**src/rtl/seg7_pkg.sv**
```systemverilog
// ---------------------------------------------------------------------------
// seg7_pkg
// Shared 7-segment definitions for display blocks.
//   bcd_t       : one BCD digit (4 bits)
//   SEG_BLANK   : all segments off (active-high encoding)
//   SEG_DASH    : middle bar only, shown for invalid digits
//   SEG_TABLE   : segment patterns {g,f,e,d,c,b,a} for digits 0..9
// ---------------------------------------------------------------------------
package seg7_pkg;

    typedef logic [3:0] bcd_t;

    localparam logic [6:0] SEG_BLANK = 7'h00;
    localparam logic [6:0] SEG_DASH  = 7'h40;

    // Entry [d] is the active-high pattern for digit d.
    localparam logic [9:0][6:0] SEG_TABLE = {
        7'h6F, 7'h7F, 7'h07, 7'h7D, 7'h6D,
        7'h66, 7'h4F, 7'h5B, 7'h06, 7'h3F
    };

endpackage : seg7_pkg

```
**src/rtl/bcd_to_seg7.sv**
```systemverilog
// ---------------------------------------------------------------------------
// bcd_to_seg7
// Purely combinational BCD to 7-segment decoder (active-high segments).
// Values 10..15 decode to a dash.
// Ports:
//   bcd_i  in  4  BCD digit
//   seg_o  out 7  segments {g,f,e,d,c,b,a}
// ---------------------------------------------------------------------------
module bcd_to_seg7
    import seg7_pkg::*;
(
    input  logic [3:0] bcd_i,
    output logic [6:0] seg_o
);

    // Table lookup for legal digits, dash for anything above nine.
    always_comb begin
        seg_o = SEG_DASH;
        if (bcd_i <= 4'd9) begin
            seg_o = SEG_TABLE[bcd_i];
        end else begin
            seg_o = SEG_DASH;
        end
    end

endmodule : bcd_to_seg7

```
**src/rtl/bcd_seg_scan.sv**
```systemverilog
// ---------------------------------------------------------------------------
// bcd_seg_scan
// Time-multiplexed common-select 7-segment driver for a packed BCD count.
// A pending buffer captures bcd on load; the shadow buffer that feeds the
// display only changes at the frame boundary, so a frame is never torn.
// The last clock of every digit slot is blanked to avoid ghosting.
//
// Parameters:
//   DIGITS         number of digits / display positions (1..8)
//   PRESCALE       clk cycles per digit slot (>= 2)
//   SEG_ACTIVE_LOW 1 inverts seg (dig_sel stays active-high)
// Optional build macro:
//   LEAD_ZERO_BLANK_EN  blank digits above the most-significant nonzero
//                       shadow digit (digit 0 always shown)
// Ports:
//   clk      in   1         system clock
//   rst      in   1         synchronous active-high reset
//   bcd      in   4*DIGITS  packed BCD, digit 0 in [3:0]
//   load     in   1         capture bcd into pending buffer
//   seg      out  7         segments {g,f,e,d,c,b,a}, registered
//   dig_sel  out  DIGITS    one-hot digit enable, registered
//   frame    out  1         one-cycle pulse after each full scan
//   err      out  1         sticky invalid-BCD flag
// ---------------------------------------------------------------------------
module bcd_seg_scan
    import seg7_pkg::*;
#(
    parameter int DIGITS         = 4,
    parameter int PRESCALE       = 1000,
    parameter int SEG_ACTIVE_LOW = 0
) (
    input  logic                  clk,
    input  logic                  rst,
    input  logic [4*DIGITS-1:0]   bcd,
    input  logic                  load,
    output logic [6:0]            seg,
    output logic [DIGITS-1:0]     dig_sel,
    output logic                  frame,
    output logic                  err
);

    localparam int PW    = $clog2(PRESCALE);
    localparam int IDX_W = (DIGITS > 1) ? $clog2(DIGITS) : 1;
    localparam logic [PW-1:0]    PRE_LAST = PW'(PRESCALE - 1);
    localparam logic [IDX_W-1:0] IDX_LAST = IDX_W'(DIGITS - 1);
    localparam logic [6:0]       SEG_OFF  = (SEG_ACTIVE_LOW != 0) ? ~SEG_BLANK : SEG_BLANK;

    // True when any nibble of a packed word is outside 0..9.
    function automatic logic has_invalid(input logic [4*DIGITS-1:0] v);
        logic bad;
        bad = 1'b0;
        for (int i = 0; i < DIGITS; i++) begin
            bad = bad | (v[4*i +: 4] > 4'd9);
        end
        return bad;
    endfunction

    logic [PW-1:0]         prescale_q, prescale_d;
    logic [IDX_W-1:0]      idx_q, idx_d;
    logic [4*DIGITS-1:0]   pending_q, pending_d;
    logic [4*DIGITS-1:0]   shadow_q, shadow_d;
    logic                  err_q, err_d;
    logic                  frame_q, frame_d;
    logic [6:0]            seg_q, seg_d;
    logic [DIGITS-1:0]     dig_q, dig_d;

    logic                  slot_end_s;
    logic                  boundary_s;
    logic [3:0]            cur_digit_s;
    logic [6:0]            dec_seg_s;
    logic [DIGITS-1:0]     lz_blank_s;

    assign cur_digit_s = shadow_q[{idx_q, 2'b00} +: 4];

    bcd_to_seg7 u_dec (
        .bcd_i (cur_digit_s),
        .seg_o (dec_seg_s)
    );

`ifdef LEAD_ZERO_BLANK_EN
    // Walk from the top digit down; a digit is blank until a nonzero
    // (or invalid) digit has been seen at or above it. Digit 0 never blanks.
    always_comb begin
        logic nz_seen;
        nz_seen    = 1'b0;
        lz_blank_s = '0;
        for (int i = DIGITS - 1; i >= 0; i--) begin
            nz_seen       = nz_seen | (shadow_q[4*i +: 4] != 4'd0);
            lz_blank_s[i] = ~nz_seen & (i != 0);
        end
    end
`else
    assign lz_blank_s = '0;
`endif

    // Next-state logic for scan counters, buffers and output registers.
    always_comb begin
        slot_end_s = (prescale_q == PRE_LAST);
        boundary_s = slot_end_s && (idx_q == IDX_LAST);

        if (slot_end_s) begin
            prescale_d = '0;
            idx_d      = (idx_q == IDX_LAST) ? '0 : idx_q + IDX_W'(1);
        end else begin
            prescale_d = prescale_q + PW'(1);
            idx_d      = idx_q;
        end

        pending_d = load ? bcd : pending_q;

        // On the boundary edge a simultaneous load bypasses pending.
        if (boundary_s) begin
            shadow_d = load ? bcd : pending_q;
            err_d    = err_q | has_invalid(shadow_d);
        end else begin
            shadow_d = shadow_q;
            err_d    = err_q;
        end

        frame_d = boundary_s;

        if (slot_end_s) begin
            dig_d = '0;
            seg_d = SEG_BLANK;
        end else begin
            dig_d = DIGITS'(1'b1) << idx_q;
            seg_d = lz_blank_s[idx_q] ? SEG_BLANK : dec_seg_s;
        end

        if (SEG_ACTIVE_LOW != 0) begin
            seg_d = ~seg_d;
        end else begin
            seg_d = seg_d;
        end
    end

    // State and output registers with synchronous reset.
    always_ff @(posedge clk) begin
        if (rst) begin
            prescale_q <= '0;
            idx_q      <= '0;
            pending_q  <= '0;
            shadow_q   <= '0;
            err_q      <= 1'b0;
            frame_q    <= 1'b0;
            seg_q      <= SEG_OFF;
            dig_q      <= '0;
        end else begin
            prescale_q <= prescale_d;
            idx_q      <= idx_d;
            pending_q  <= pending_d;
            shadow_q   <= shadow_d;
            err_q      <= err_d;
            frame_q    <= frame_d;
            seg_q      <= seg_d;
            dig_q      <= dig_d;
        end
    end

    assign seg     = seg_q;
    assign dig_sel = dig_q;
    assign frame   = frame_q;
    assign err     = err_q;

endmodule : bcd_seg_scan

```
**config.mk**
```make
export PLATFORM = asap7
export DESIGN_NAME = bcd_seg_scan
export DESIGN_NICKNAME = d
export VERILOG_FILES = /design/src/rtl/seg7_pkg.sv /design/src/rtl/bcd_to_seg7.sv /design/src/rtl/bcd_seg_scan.sv
export SDC_FILE = /design/constraint.sdc
export NUM_CORES = 1
export LEC_CHECK = 0
export BUFFER_PORTS_ARGS = -buffer_cell BUFx4_ASAP7_75t_R
export CORE_ASPECT_RATIO = 0.5
export CORE_MARGIN = 1
export CORE_UTILIZATION = 35
export CORNER = WC
export DETAILED_ROUTE_END_ITERATION = 8
export GPL_ROUTABILITY_DRIVEN = 0
export PLACE_DENSITY = 0.61
export SLEW_MARGIN = 10
export SYNTH_ARGS = -nofsm -noshare
export SYNTH_HDL_FRONTEND = slang
export SYNTH_HIERARCHICAL = 1
export SYNTH_MINIMUM_KEEP_SIZE = 0
export SYNTH_SLANG_ARGS = --single-unit
export TNS_END_PERCENT = 10
```
**constraint.sdc**
```tcl
# times in ps, capacitances in fF
create_clock -name clk -period 680 [get_ports clk]
set_input_delay 0 -clock clk [delete_from_list [all_inputs] [get_ports clk]]
set_output_delay 0 -clock clk [all_outputs]
set_load 5 [all_outputs]
```
==> results of run 1 <==
[cells in the mapped netlist (all sizes together)]
| cell type | n |
|---|---|
| XOR2 | 2 |
| OR4 | 5 |
| AOI21 | 9 |
| INV | 39 |
| OR5 | 2 |
| BUF | 34 |
| AND3 | 20 |
| AOI211 | 2 |
| DFFHQN | 57 |
| OAI22 | 1 |
| NAND2 | 40 |
| OR3 | 5 |
| XNOR2 | 3 |
| OAI21 | 6 |
| NOR2 | 14 |
| AND4 | 1 |
| AO21 | 11 |
| AND2 | 6 |
| OR2 | 7 |
| OA21 | 13 |
| OA211 | 21 |
| AO22 | 2 |
[logic make-up after synthesis]
kind of cell,after synthesis
XOR/XNOR,5
AND/OR/NAND/NOR,100
buffers and inverters,73
AO/OA/AOI/OAI,65
flip-flops,57
[state kept, by name, summed over array words and instances (netlist names)]
signal,count
dig_sel,4
err,1
frame,1
idx_q,2
pending_q,16
prescale_q,10
seg,7
shadow_q,16
[final timing paths]
check | endpoint | slack [ps] | cells past startpoint
min | pending_q[14] | 7 | 3
max reg2reg | seg[3] | 135 | 7
max | seg[3] | 135 | 7
min reg2reg | shadow_q[4] | 79 | 1
[routing by layer]
layer,part of all wire (%),wire length (um),global-route usage (%),vias to the layer above
M7,0,0,0,-
M6,0,0,0,0
M5,4.0,24,2.02,0
M4,6.3,38,2.47,28
M3,44,263,8.62,84
M2,46,273,11.2,1285
M1,-,-,-,1030
[power by group through the flow]
| stage | logic, mW | clock network [mW] | registers (mW) |
|---|---|---|---|
| finish | 0.0158 | 0.0678 | 0.0810 |
| global route | 0.0166 | 0.0716 | 0.0810 |
| floorplan | 0.0108 | 0 | 0.0836 |
| CTS | 0.0159 | 0.0690 | 0.0810 |
| global placement | 0.0139 | 0 | 0.0837 |
| detailed placement | 0.0141 | 0 | 0.0838 |
[worst reg2reg max path: cells and delay by family (launching register included)]
| kind | cells | stage delay [ps] |
|---|---|---|
| compound gates | 3 | 147 |
| flops | 1 | 156 |
| simple gates | 3 | 130 |
| buf+inv | 1 | 91 |
[area by class of cell]
| type | count | share of cell area, % |
|---|---|---|
| sequential | 57 | 37.8 |
| tap | 54 | 3.58 |
| inverter | 39 | 3.88 |
| clock buffer | 16 | 4.44 |
| timing repair buffer | 56 | 11.3 |
| multi-input combinational | 170 | 39.0 |
==> flow_summary.yaml, run 1 <==
critical_path:
  critPathLaunch: "idx_q[0]"
  worstPathRequired_ps: 747
  path_max_fanout: 17
  timing.rr.start: "idx_q[0]"
  arrival_ps: 612
  start_kind: "flop"
  slowest_delay_ps: 156
  critPathBufInv: 1
  slowest_stage: "DFFHQNx1"
  cp_common_cell: "AND3x1"
  worstSetupPathType: "reg2reg"
  cp-end-kind: "flop"
  worstPathCellList: "INVx1 -> OAI21x1 -> AO21x1 -> NOR2x2 -> AND3x1 -> AOI211x1 -> AND3x1"
  cp_top_family: "flip-flops"
routing:
  antenna_left: 0
  routed-via-count: 2427
  wirelength_um: 599
  route.detailed.drc: 0
  viasPerCell: 6.19
  drtIter0Drc: 42
  first_pass_iters: 3
  wire_per_inst_um: 1.53
floorplanning:
  die_h_um: 9.50
  dieWidth_um: 17.0
  io_pins: 32
  coreArea_sq_um: 109
  start_util_pct: 36.1
  num_rows: 27
  dieArea_sq_um: 161
cells_and_area:
  stdcell_area_sq_um: 44.0
  nFillCells: 536
  multi_input_area_sq_um: 17.1
  drive_gt1_share_pct: 38.8
  instances_no_fill: 392
  register_area_sq_um: 16.6
  layout_commonest_cell: "DFFHQNx1"
  mostFrequentLayoutCells: "57 x DFFHQNx1, 40 x NAND2x1, 40 x BUFx4"
  num_antenna_cells: 0
  fin_nets: 352
  area_growth_pct: 11.8
  fin_util_pct: 40.3
sta:
  holdWs_ps: 6.88
  rsz0062_at_grt: "false"
  setup_viol: 0
  worstMarginPinSlew_ps: 215
  finalClockSkew_ps: 5.84
  fin_ws_ps: 135
  max_freq_ghz: 1.83
  relSlewSlack_pct: 32.7
  finalCritPeriodShare_pct: 80.2
  fin_setup_tns_ps: 0
  hold_violations: 0
  slew_viol_final: 0
  period_needed_ps: 545
synth:
  avgSynthCellArea_sq_um: 0.131
  ys_warn_count: 33
  yosys.area_share.adder_pct: 0
  yosys.area_share.simple_pct: 23.1
  synthXorXnorAreaFrac_pct: 2.04
  synthesis.instances: 300
  synth-seq-cells: 57
  synthTopCellsByArea: "DFFHQNx1 42%, NAND2x1 8.9%, OA211x2 6.2%"
  yosysUniqueCellTypes: 30
  yosysTopAreaCell: "DFFHQNx1"
  synth_nets: 319
  synth_compound_area_share_pct: 18.5
  seq_area_frac_synth_pct: 42.3
  synth_top_area_share_pct: 42.3
  syn_area_sq_um: 39.3
  synth_comb_area_leader: "simple AND/OR/NAND/NOR gates"
pwr:
  leakagePower_nw: 571
  seqPwrFrac_pct: 49.2
  ir_drop_mv: 0.929
  p_comb_share_pct: 9.6
  swShare_pct: 21.3
  clock_power_share_pct: 41.2
  power_switching_uw: 35.0
  power.density_mw_per_mm2: 3740
  fin_total_pwr_uw: 165
  p_int_uw: 129
clocking:
  cts_hold_buffers: 24
  insertion_delay_ps: 88
  cts_tree: "done"
  cts_setup_buffers: 0
  cts_buffers: 9
  cts_resized: 0
  cts-root-buf: "BUFx4"
  clock_sinks: 57
  clk_path_buf_depth: 2
  cts_max_level: 3
  clk_pin_slew_ps: 30
place:
  pre_cts_ws_ps: 139
  placed_area_sq_um: 40.3
  post-place-cells: 352
  hpwl_um: 439
  portBuffers: 31
grt:
  grt-ovfl-total: 0
  grt_pass1_wl_um: 1020
  grt_pass1_vias: 2365
  grt_max_degree: 33
  track_usage_pct: 4.95
worst_hold_path:
  min_path_type: "in2reg"
  holdCritStartpoint: "load"
job:
  maxCapViolations: 0
run_status:
  status: "finished, final reports clean"
Note: power is estimated with default switching activity, not from simulation.
==> inputs of run 2 (changes only) <==
--- a/config.mk
+++ b/config.mk
@@ -5,6 +5,7 @@
 export SDC_FILE = /design/constraint.sdc
 export NUM_CORES = 1
 export LEC_CHECK = 0
+export ABC_AREA = 1
 export BUFFER_PORTS_ARGS = -buffer_cell BUFx4_ASAP7_75t_R
 export CORE_ASPECT_RATIO = 0.5
 export CORE_MARGIN = 1
@@ -12,7 +13,7 @@
 export CORNER = WC
 export DETAILED_ROUTE_END_ITERATION = 8
 export GPL_ROUTABILITY_DRIVEN = 0
-export PLACE_DENSITY = 0.61
+export PLACE_DENSITY = 0.63
 export SLEW_MARGIN = 10
 export SYNTH_ARGS = -nofsm -noshare
 export SYNTH_HDL_FRONTEND = slang
==> constraint.sdc (replaced) <==
# times in ps, capacitances in fF
create_clock -name clk -period 473 [get_ports clk]
set_input_delay 0 -clock clk [delete_from_list [all_inputs] [get_ports clk]]
set_output_delay 0 -clock clk [all_outputs]
set_load 5 [all_outputs]
==> run 2 against run 1 <==
  * Synthesized area increased by 8.6%
  * Fmax increased by 20%
  * Via count increased by 5.1%
  * Non-clock buffer count increased by 4
  * Global-route usage increased by 0.29 points
  * Register-to-register slack got worse by 120 ps
  * Clock power increased by 30%
  * Die area increased by 7.2%
  * Clock-buffer cell count decreased by 2
  * Largest cell class unchanged
==> flow_summary.yaml, run 2 <==
floorplanning:
  dieWidth_um: 17.6
  dieArea_sq_um: 173
  io_pins: 32
  die_h_um: 9.81
  start_util_pct: 36.3
  num_rows: 28
  coreArea_sq_um: 118
clocking:
  clk_path_buf_depth: 2
  clk_pin_slew_ps: 30
  insertion_delay_ps: 89
  clock_sinks: 57
  cts-root-buf: "BUFx4"
  cts_resized: 0
  cts_buffers: 9
  cts_tree: "done"
  cts_max_level: 3
critical_path:
  arrival_ps: 522
  cp-endpoint: "seg[1]"
  slowest_stage: "DFFHQNx1"
  slowest_delay_ps: 113
  cp-end-kind: "flop"
  critPathBufInv: 1
  worstSetupPathType: "reg2reg"
  reg2reg_setup_slack_ps: 17
  worstPathRequired_ps: 540
  critPathLaunch: "idx_q[1]"
  cp_top_family: "simple AND/OR/NAND/NOR gates"
  worstPathCellList: "NOR2x1 -> AO22x1 -> AO21x1 -> INVx3 -> AOI21x1 -> NAND2x1 -> AND2x2 -> AND3x1"
  reg2reg_depth: 8
  path_max_fanout: 7
  timing.rr.start: "idx_q[1]"
  start_kind: "flop"
  r2r_end: "seg[1]"
  cp.depth: 8
routing:
  route.detailed.drc: 0
  wirelength_um: 669
  wire_per_inst_um: 1.54
  drtIter0Drc: 68
  routed-via-count: 2551
  first_pass_iters: 4
  antenna_left: 0
  viasPerCell: 5.88
sta:
  slew_viol_final: 0
  max_freq_ghz: 2.20
  finalCritPeriodShare_pct: 96.3
  fin_setup_tns_ps: 0
  period_needed_ps: 456
  relSlewSlack_pct: 45.2
  worstMarginPinSlew_ps: 176
  finalClockSkew_ps: 5.69
  hold_violations: 0
  setup_viol: 0
  rsz0062_at_grt: "false"
synth:
  synth.top_cells.by_count: "57 x DFFHQNx1, 42 x INVx1, 37 x OAI21x1"
  yosysTopAreaCell: "DFFHQNx1"
  ys_warn_count: 33
  yosysUniqueCellTypes: 27
  seq_area_frac_synth_pct: 38.9
  synthTopCellsByArea: "DFFHQNx1 39%, OAI21x1 10%, NAND3x1 7.9%"
  synth_nets: 340
  yosysMostFrequentCell: "DFFHQNx1"
  synthesis.instances: 321
  synth-seq-cells: 57
  avgSynthCellArea_sq_um: 0.133
  synth-async-reset-ratio_pct: 0
  synthFlopType: "DFFHQNx1"
  synth_top_area_share_pct: 38.9
  syn_area_sq_um: 42.7
pwr:
  ir_drop_mv: 1.15
  leakagePower_nw: 605
  power.density_mw_per_mm2: 4570
  fin_total_pwr_uw: 227
cells_and_area:
  area_growth_pct: 16.1
  stdcell_area_sq_um: 49.6
  reg_top3: "pending_q: 16 flops, shadow_q: 16 flops, prescale_q: 10 flops"
  mostFrequentLayoutCells: "57 x DFFHQNx1, 42 x INVx1, 40 x BUFx4"
  drive_gt1_share_pct: 31.0
  multi_input_area_sq_um: 21.8
  layout_commonest_cell: "DFFHQNx1"
  num_antenna_cells: 0
  fin_nets: 393
  nFillCells: 559
  register_area_sq_um: 16.6
worst_hold_path:
  hold_depth: 4
  min_path_type: "in2reg"
grt:
  grt-ovfl-total: 0
  track_usage_pct: 5.24
  grt_pass1_vias: 2547
  grt_max_degree: 33
  grt_pass1_wl_um: 1150
place:
  portBuffers: 31
  hpwl_um: 506
  placed_area_sq_um: 46.4
job:
  maxCapViolations: 0
run_status:
  status: "finished, final reports clean"
## run 2: worst min-delay path by stage
stage	from	end	slack, ps
after floorplan	rst	idx_q[1]	33
after global placement	rst	shadow_q[0]	62
after detailed placement	rst	shadow_q[0]	63
after CTS	rst	pending_q[10]	1
after global routing	rst	pending_q[9]	3
final	rst	pending_q[10]	3
## run 2: final cells by class
cell class              instances  area share [%]
well taps                      56            3.29
inverters                      49            4.73
flip-flops and latches         57            33.5
clock inverters                 1           0.147
clock buffers                  14            3.29
multi-input cells             197            44.0
repair buffers                 60            11.0
## run 2: per-stage QoR
stage / utilization (%) / hold slack (ps) / instances / worst slack, ps
3_5_place_dp: 39.5 / 62.7 / 399 / 8.22
6_report: 42.2 / 3.32 / 434 / 17.5
4_1_cts: 42.1 / 1.24 / 433 / 7.72
3_3_place_gp: 39.5 / 61.6 / 399 / 32.6
5_1_grt: 42.2 / 3.24 / 434 / 1.84
2_1_floorplan: - / 32.8 / 321 / 15.6
## run 2: cell families (layout without fill, tap and decap cells)
| family | count (synthesis) | in the layout | synth area share [%] |
|---|---|---|---|
| XOR/XNOR | 5 | 5 | 1.91 |
| buffers and inverters | 67 | 124 | 9.94 |
| AND/OR/NAND/NOR | 110 | 110 | 27.9 |
| flip-flops | 57 | 57 | 38.9 |
| AO/OA/AOI/OAI | 82 | 82 | 21.4 |
## run 2: report_power, final
| group | leakage (nW) | internal (mW) | switching [mW] |
|---|---|---|---|
| clock | 29.1 | 0.0487 | 0.0394 |
| combinational | 423 | 0.0103 | 0.0117 |
| sequential | 152 | 0.115 | 0.00147 |
## run 2: worst register-to-register path: stages, from the launching register on
cell and delay (ps):
DFFHQNx1 113, NOR2x1 57, AO22x1 54, AO21x1 55, INVx3 28, AOI21x1 25, NAND2x1 32, AND2x2 35
AND3x1 35
## run 2: layer usage
metal	vias to the layer above	wire, um	track usage [%]
M5	0	26	1.94
M1	1130	-	-
M6	0	0	0
M4	26	40	2.37
M3	82	313	9.63
M2	1313	288	11.8
M7	-	0	0
## run 2: repair_timing
action | in CTS | in global routing
setup buffers | 0 | 1
setup endpoints to repair | 0 | 5
hold endpoints to repair | 34 | 0
hold buffers | 19 | 0
==> inputs of run 3 (changes only) <==
--- a/config.mk
+++ b/config.mk
@@ -7,13 +7,15 @@
 export LEC_CHECK = 0
 export ABC_AREA = 1
 export BUFFER_PORTS_ARGS = -buffer_cell BUFx4_ASAP7_75t_R
+export CELL_PAD_IN_SITES_DETAIL_PLACEMENT = 1
+export CELL_PAD_IN_SITES_GLOBAL_PLACEMENT = 2
 export CORE_ASPECT_RATIO = 0.5
 export CORE_MARGIN = 1
 export CORE_UTILIZATION = 35
 export CORNER = WC
 export DETAILED_ROUTE_END_ITERATION = 8
 export GPL_ROUTABILITY_DRIVEN = 0
-export PLACE_DENSITY = 0.63
+export PLACE_DENSITY = 0.83
 export SLEW_MARGIN = 10
 export SYNTH_ARGS = -nofsm -noshare
 export SYNTH_HDL_FRONTEND = slang
==> run 3 against run 2 <==
  * Global-route usage grew 0.55 points
  * Cell count shrank 0.23%
  * Clock skew up 0.18 ps
  * Clock power rose by 11%
  * Via count grew 3.6%
  * Power grew 4.2%
  * Hold slack better by 11 ps
==> flow_summary.yaml, run 3 (synthesized netlist as in run 2, its figures left out) <==
routing:
  top_layer: "M5"
  wl_m4_um: 28
  viasPerCell: 6.10
  drtIter0Drc: 57
  wl_m3_um: 362
  route.detailed.drc: 0
  antenna_left: 0
  routed-via-count: 2643
  wirelength_um: 745
  drt-m2-wl_um: 320
  first_pass_iters: 4
  wire_per_inst_um: 1.72
pwr:
  power.density_mw_per_mm2: 4760
  fin_total_pwr_uw: 236
  leakagePower_nw: 603
  ir_drop_mv: 1.21
job:
  maxCapViolations: 0
sta:
  worstMarginPinSlew_ps: 175
  finalCritPeriodShare_pct: 94.7
  finalClockSkew_ps: 5.87
  fin_setup_tns_ps: 0
  hold_violations: 0
  rsz0062_at_grt: "false"
  setup_viol: 0
  period_needed_ps: 448
  max_freq_ghz: 2.23
  relSlewSlack_pct: 45.5
  slew_viol_final: 0
clocking:
  cts_tree: "done"
  cts_resized: 0
  cts_buffers: 9
  cts-root-buf: "BUFx4"
  insertion_delay_ps: 89
  clk_path_buf_depth: 2
  cts_max_level: 3
  clk_pin_slew_ps: 31
  clock_sinks: 57
cells_and_area:
  fin_nets: 391
  instances_no_fill: 433
  drive_gt1_share_pct: 30.8
  num_antenna_cells: 0
  area_growth_pct: 16.2
  nFillCells: 718
  multi_input_area_sq_um: 21.8
  mostFrequentLayoutCells: "57 x DFFHQNx1, 42 x INVx1, 40 x BUFx4"
  layout_commonest_cell: "DFFHQNx1"
  register_area_sq_um: 16.6
  fin_util_pct: 42.2
  reg_top3: "pending_q: 16 flops, shadow_q: 16 flops, prescale_q: 10 flops"
critical_path:
  worstSetupPathType: "reg2reg"
  path_max_fanout: 6
  arrival_ps: 520
  cp-end-kind: "flop"
  start_kind: "flop"
  worstPathRequired_ps: 545
grt:
  track_usage_pct: 5.79
  grt_pass1_wl_um: 1260
  grt-ovfl-total: 0
  grt_pass1_vias: 2737
  grt_max_degree: 33
run_status:
  status: "finished, final reports clean"
floorplanning:
  coreArea_sq_um: 118
  num_rows: 28
  dieArea_sq_um: 173
  io_pins: 32
  dieWidth_um: 17.6
  die_h_um: 9.81
  start_util_pct: 36.3
place:
  hpwl_um: 562
  portBuffers: 31
  post-place-cells: 398
worst_hold_path:
  min_path_type: "in2reg"
run 3: area by class of cell:
class	instances	area share, %
tap	56	3.29
clock buffer	16	3.85
sequential	57	33.5
multi-input combinational	197	44.0
timing repair buffer	58	10.6
inverter	49	4.73
run 3: stage by stage:
step | hold slack (ps) | area, sq um | worst slack (ps)
after floorplan | 32.8 | 42.7 | 15.6
after global placement | 62.4 | 46.3 | 33.5
after detailed placement | 63.8 | 46.3 | 8.23
after CTS | 11.5 | 49.6 | 10.8
after global routing | 7.46 | 49.6 | 12.6
final | 14.3 | 49.6 | 25.0
run 3: power breakdown:
part | leakage [nW] | switching (mW) | total (mW) | internal (mW)
logic | 418 | 0.0119 | 0.0227 | 0.0103
registers | 152 | 0.00152 | 0.116 | 0.115
clock network | 33.2 | 0.0409 | 0.0974 | 0.0565
total | 603 | 0.0543 | 0.236 | 0.181
run 3: worst paths after layout:
check                                   from            to  slack, ps  cells after the start
worst max-delay path                idx_q[0]        seg[1]         25                      9
worst min register to register  shadow_q[11]  shadow_q[11]         94                      3
worst max register to register      idx_q[0]        seg[1]         25                      9
worst min-delay path                  bcd[3]  pending_q[3]         14                      5
run 3: repair_timing:
action / CTS / global route
hold endpoints to repair: 34 / 0
setup buffers: 0 / 1
hold buffers: 18 / 0
endpoints found under the setup margin: 0 / 5
run 3: worst max-delay path, cell delays in order (launching register included):
cell and delay [ps]:
DFFHQNx1 91, INVx1 35, NOR2x1 41, AO22x1 53
AO21x1 55, INVx3 27, AOI21x1 25, NAND2x1 32
AND2x2 35, AND3x1 35
run 3: routing by layer:
metal / GRT usage, % / vias up
M4: 2.25 / 27
M6: 0 / 0
M5: 2.39 / 0
M2: 12.3 / 1432
M1: - / 1127
M3: 11.3 / 57
M7: 0 / -
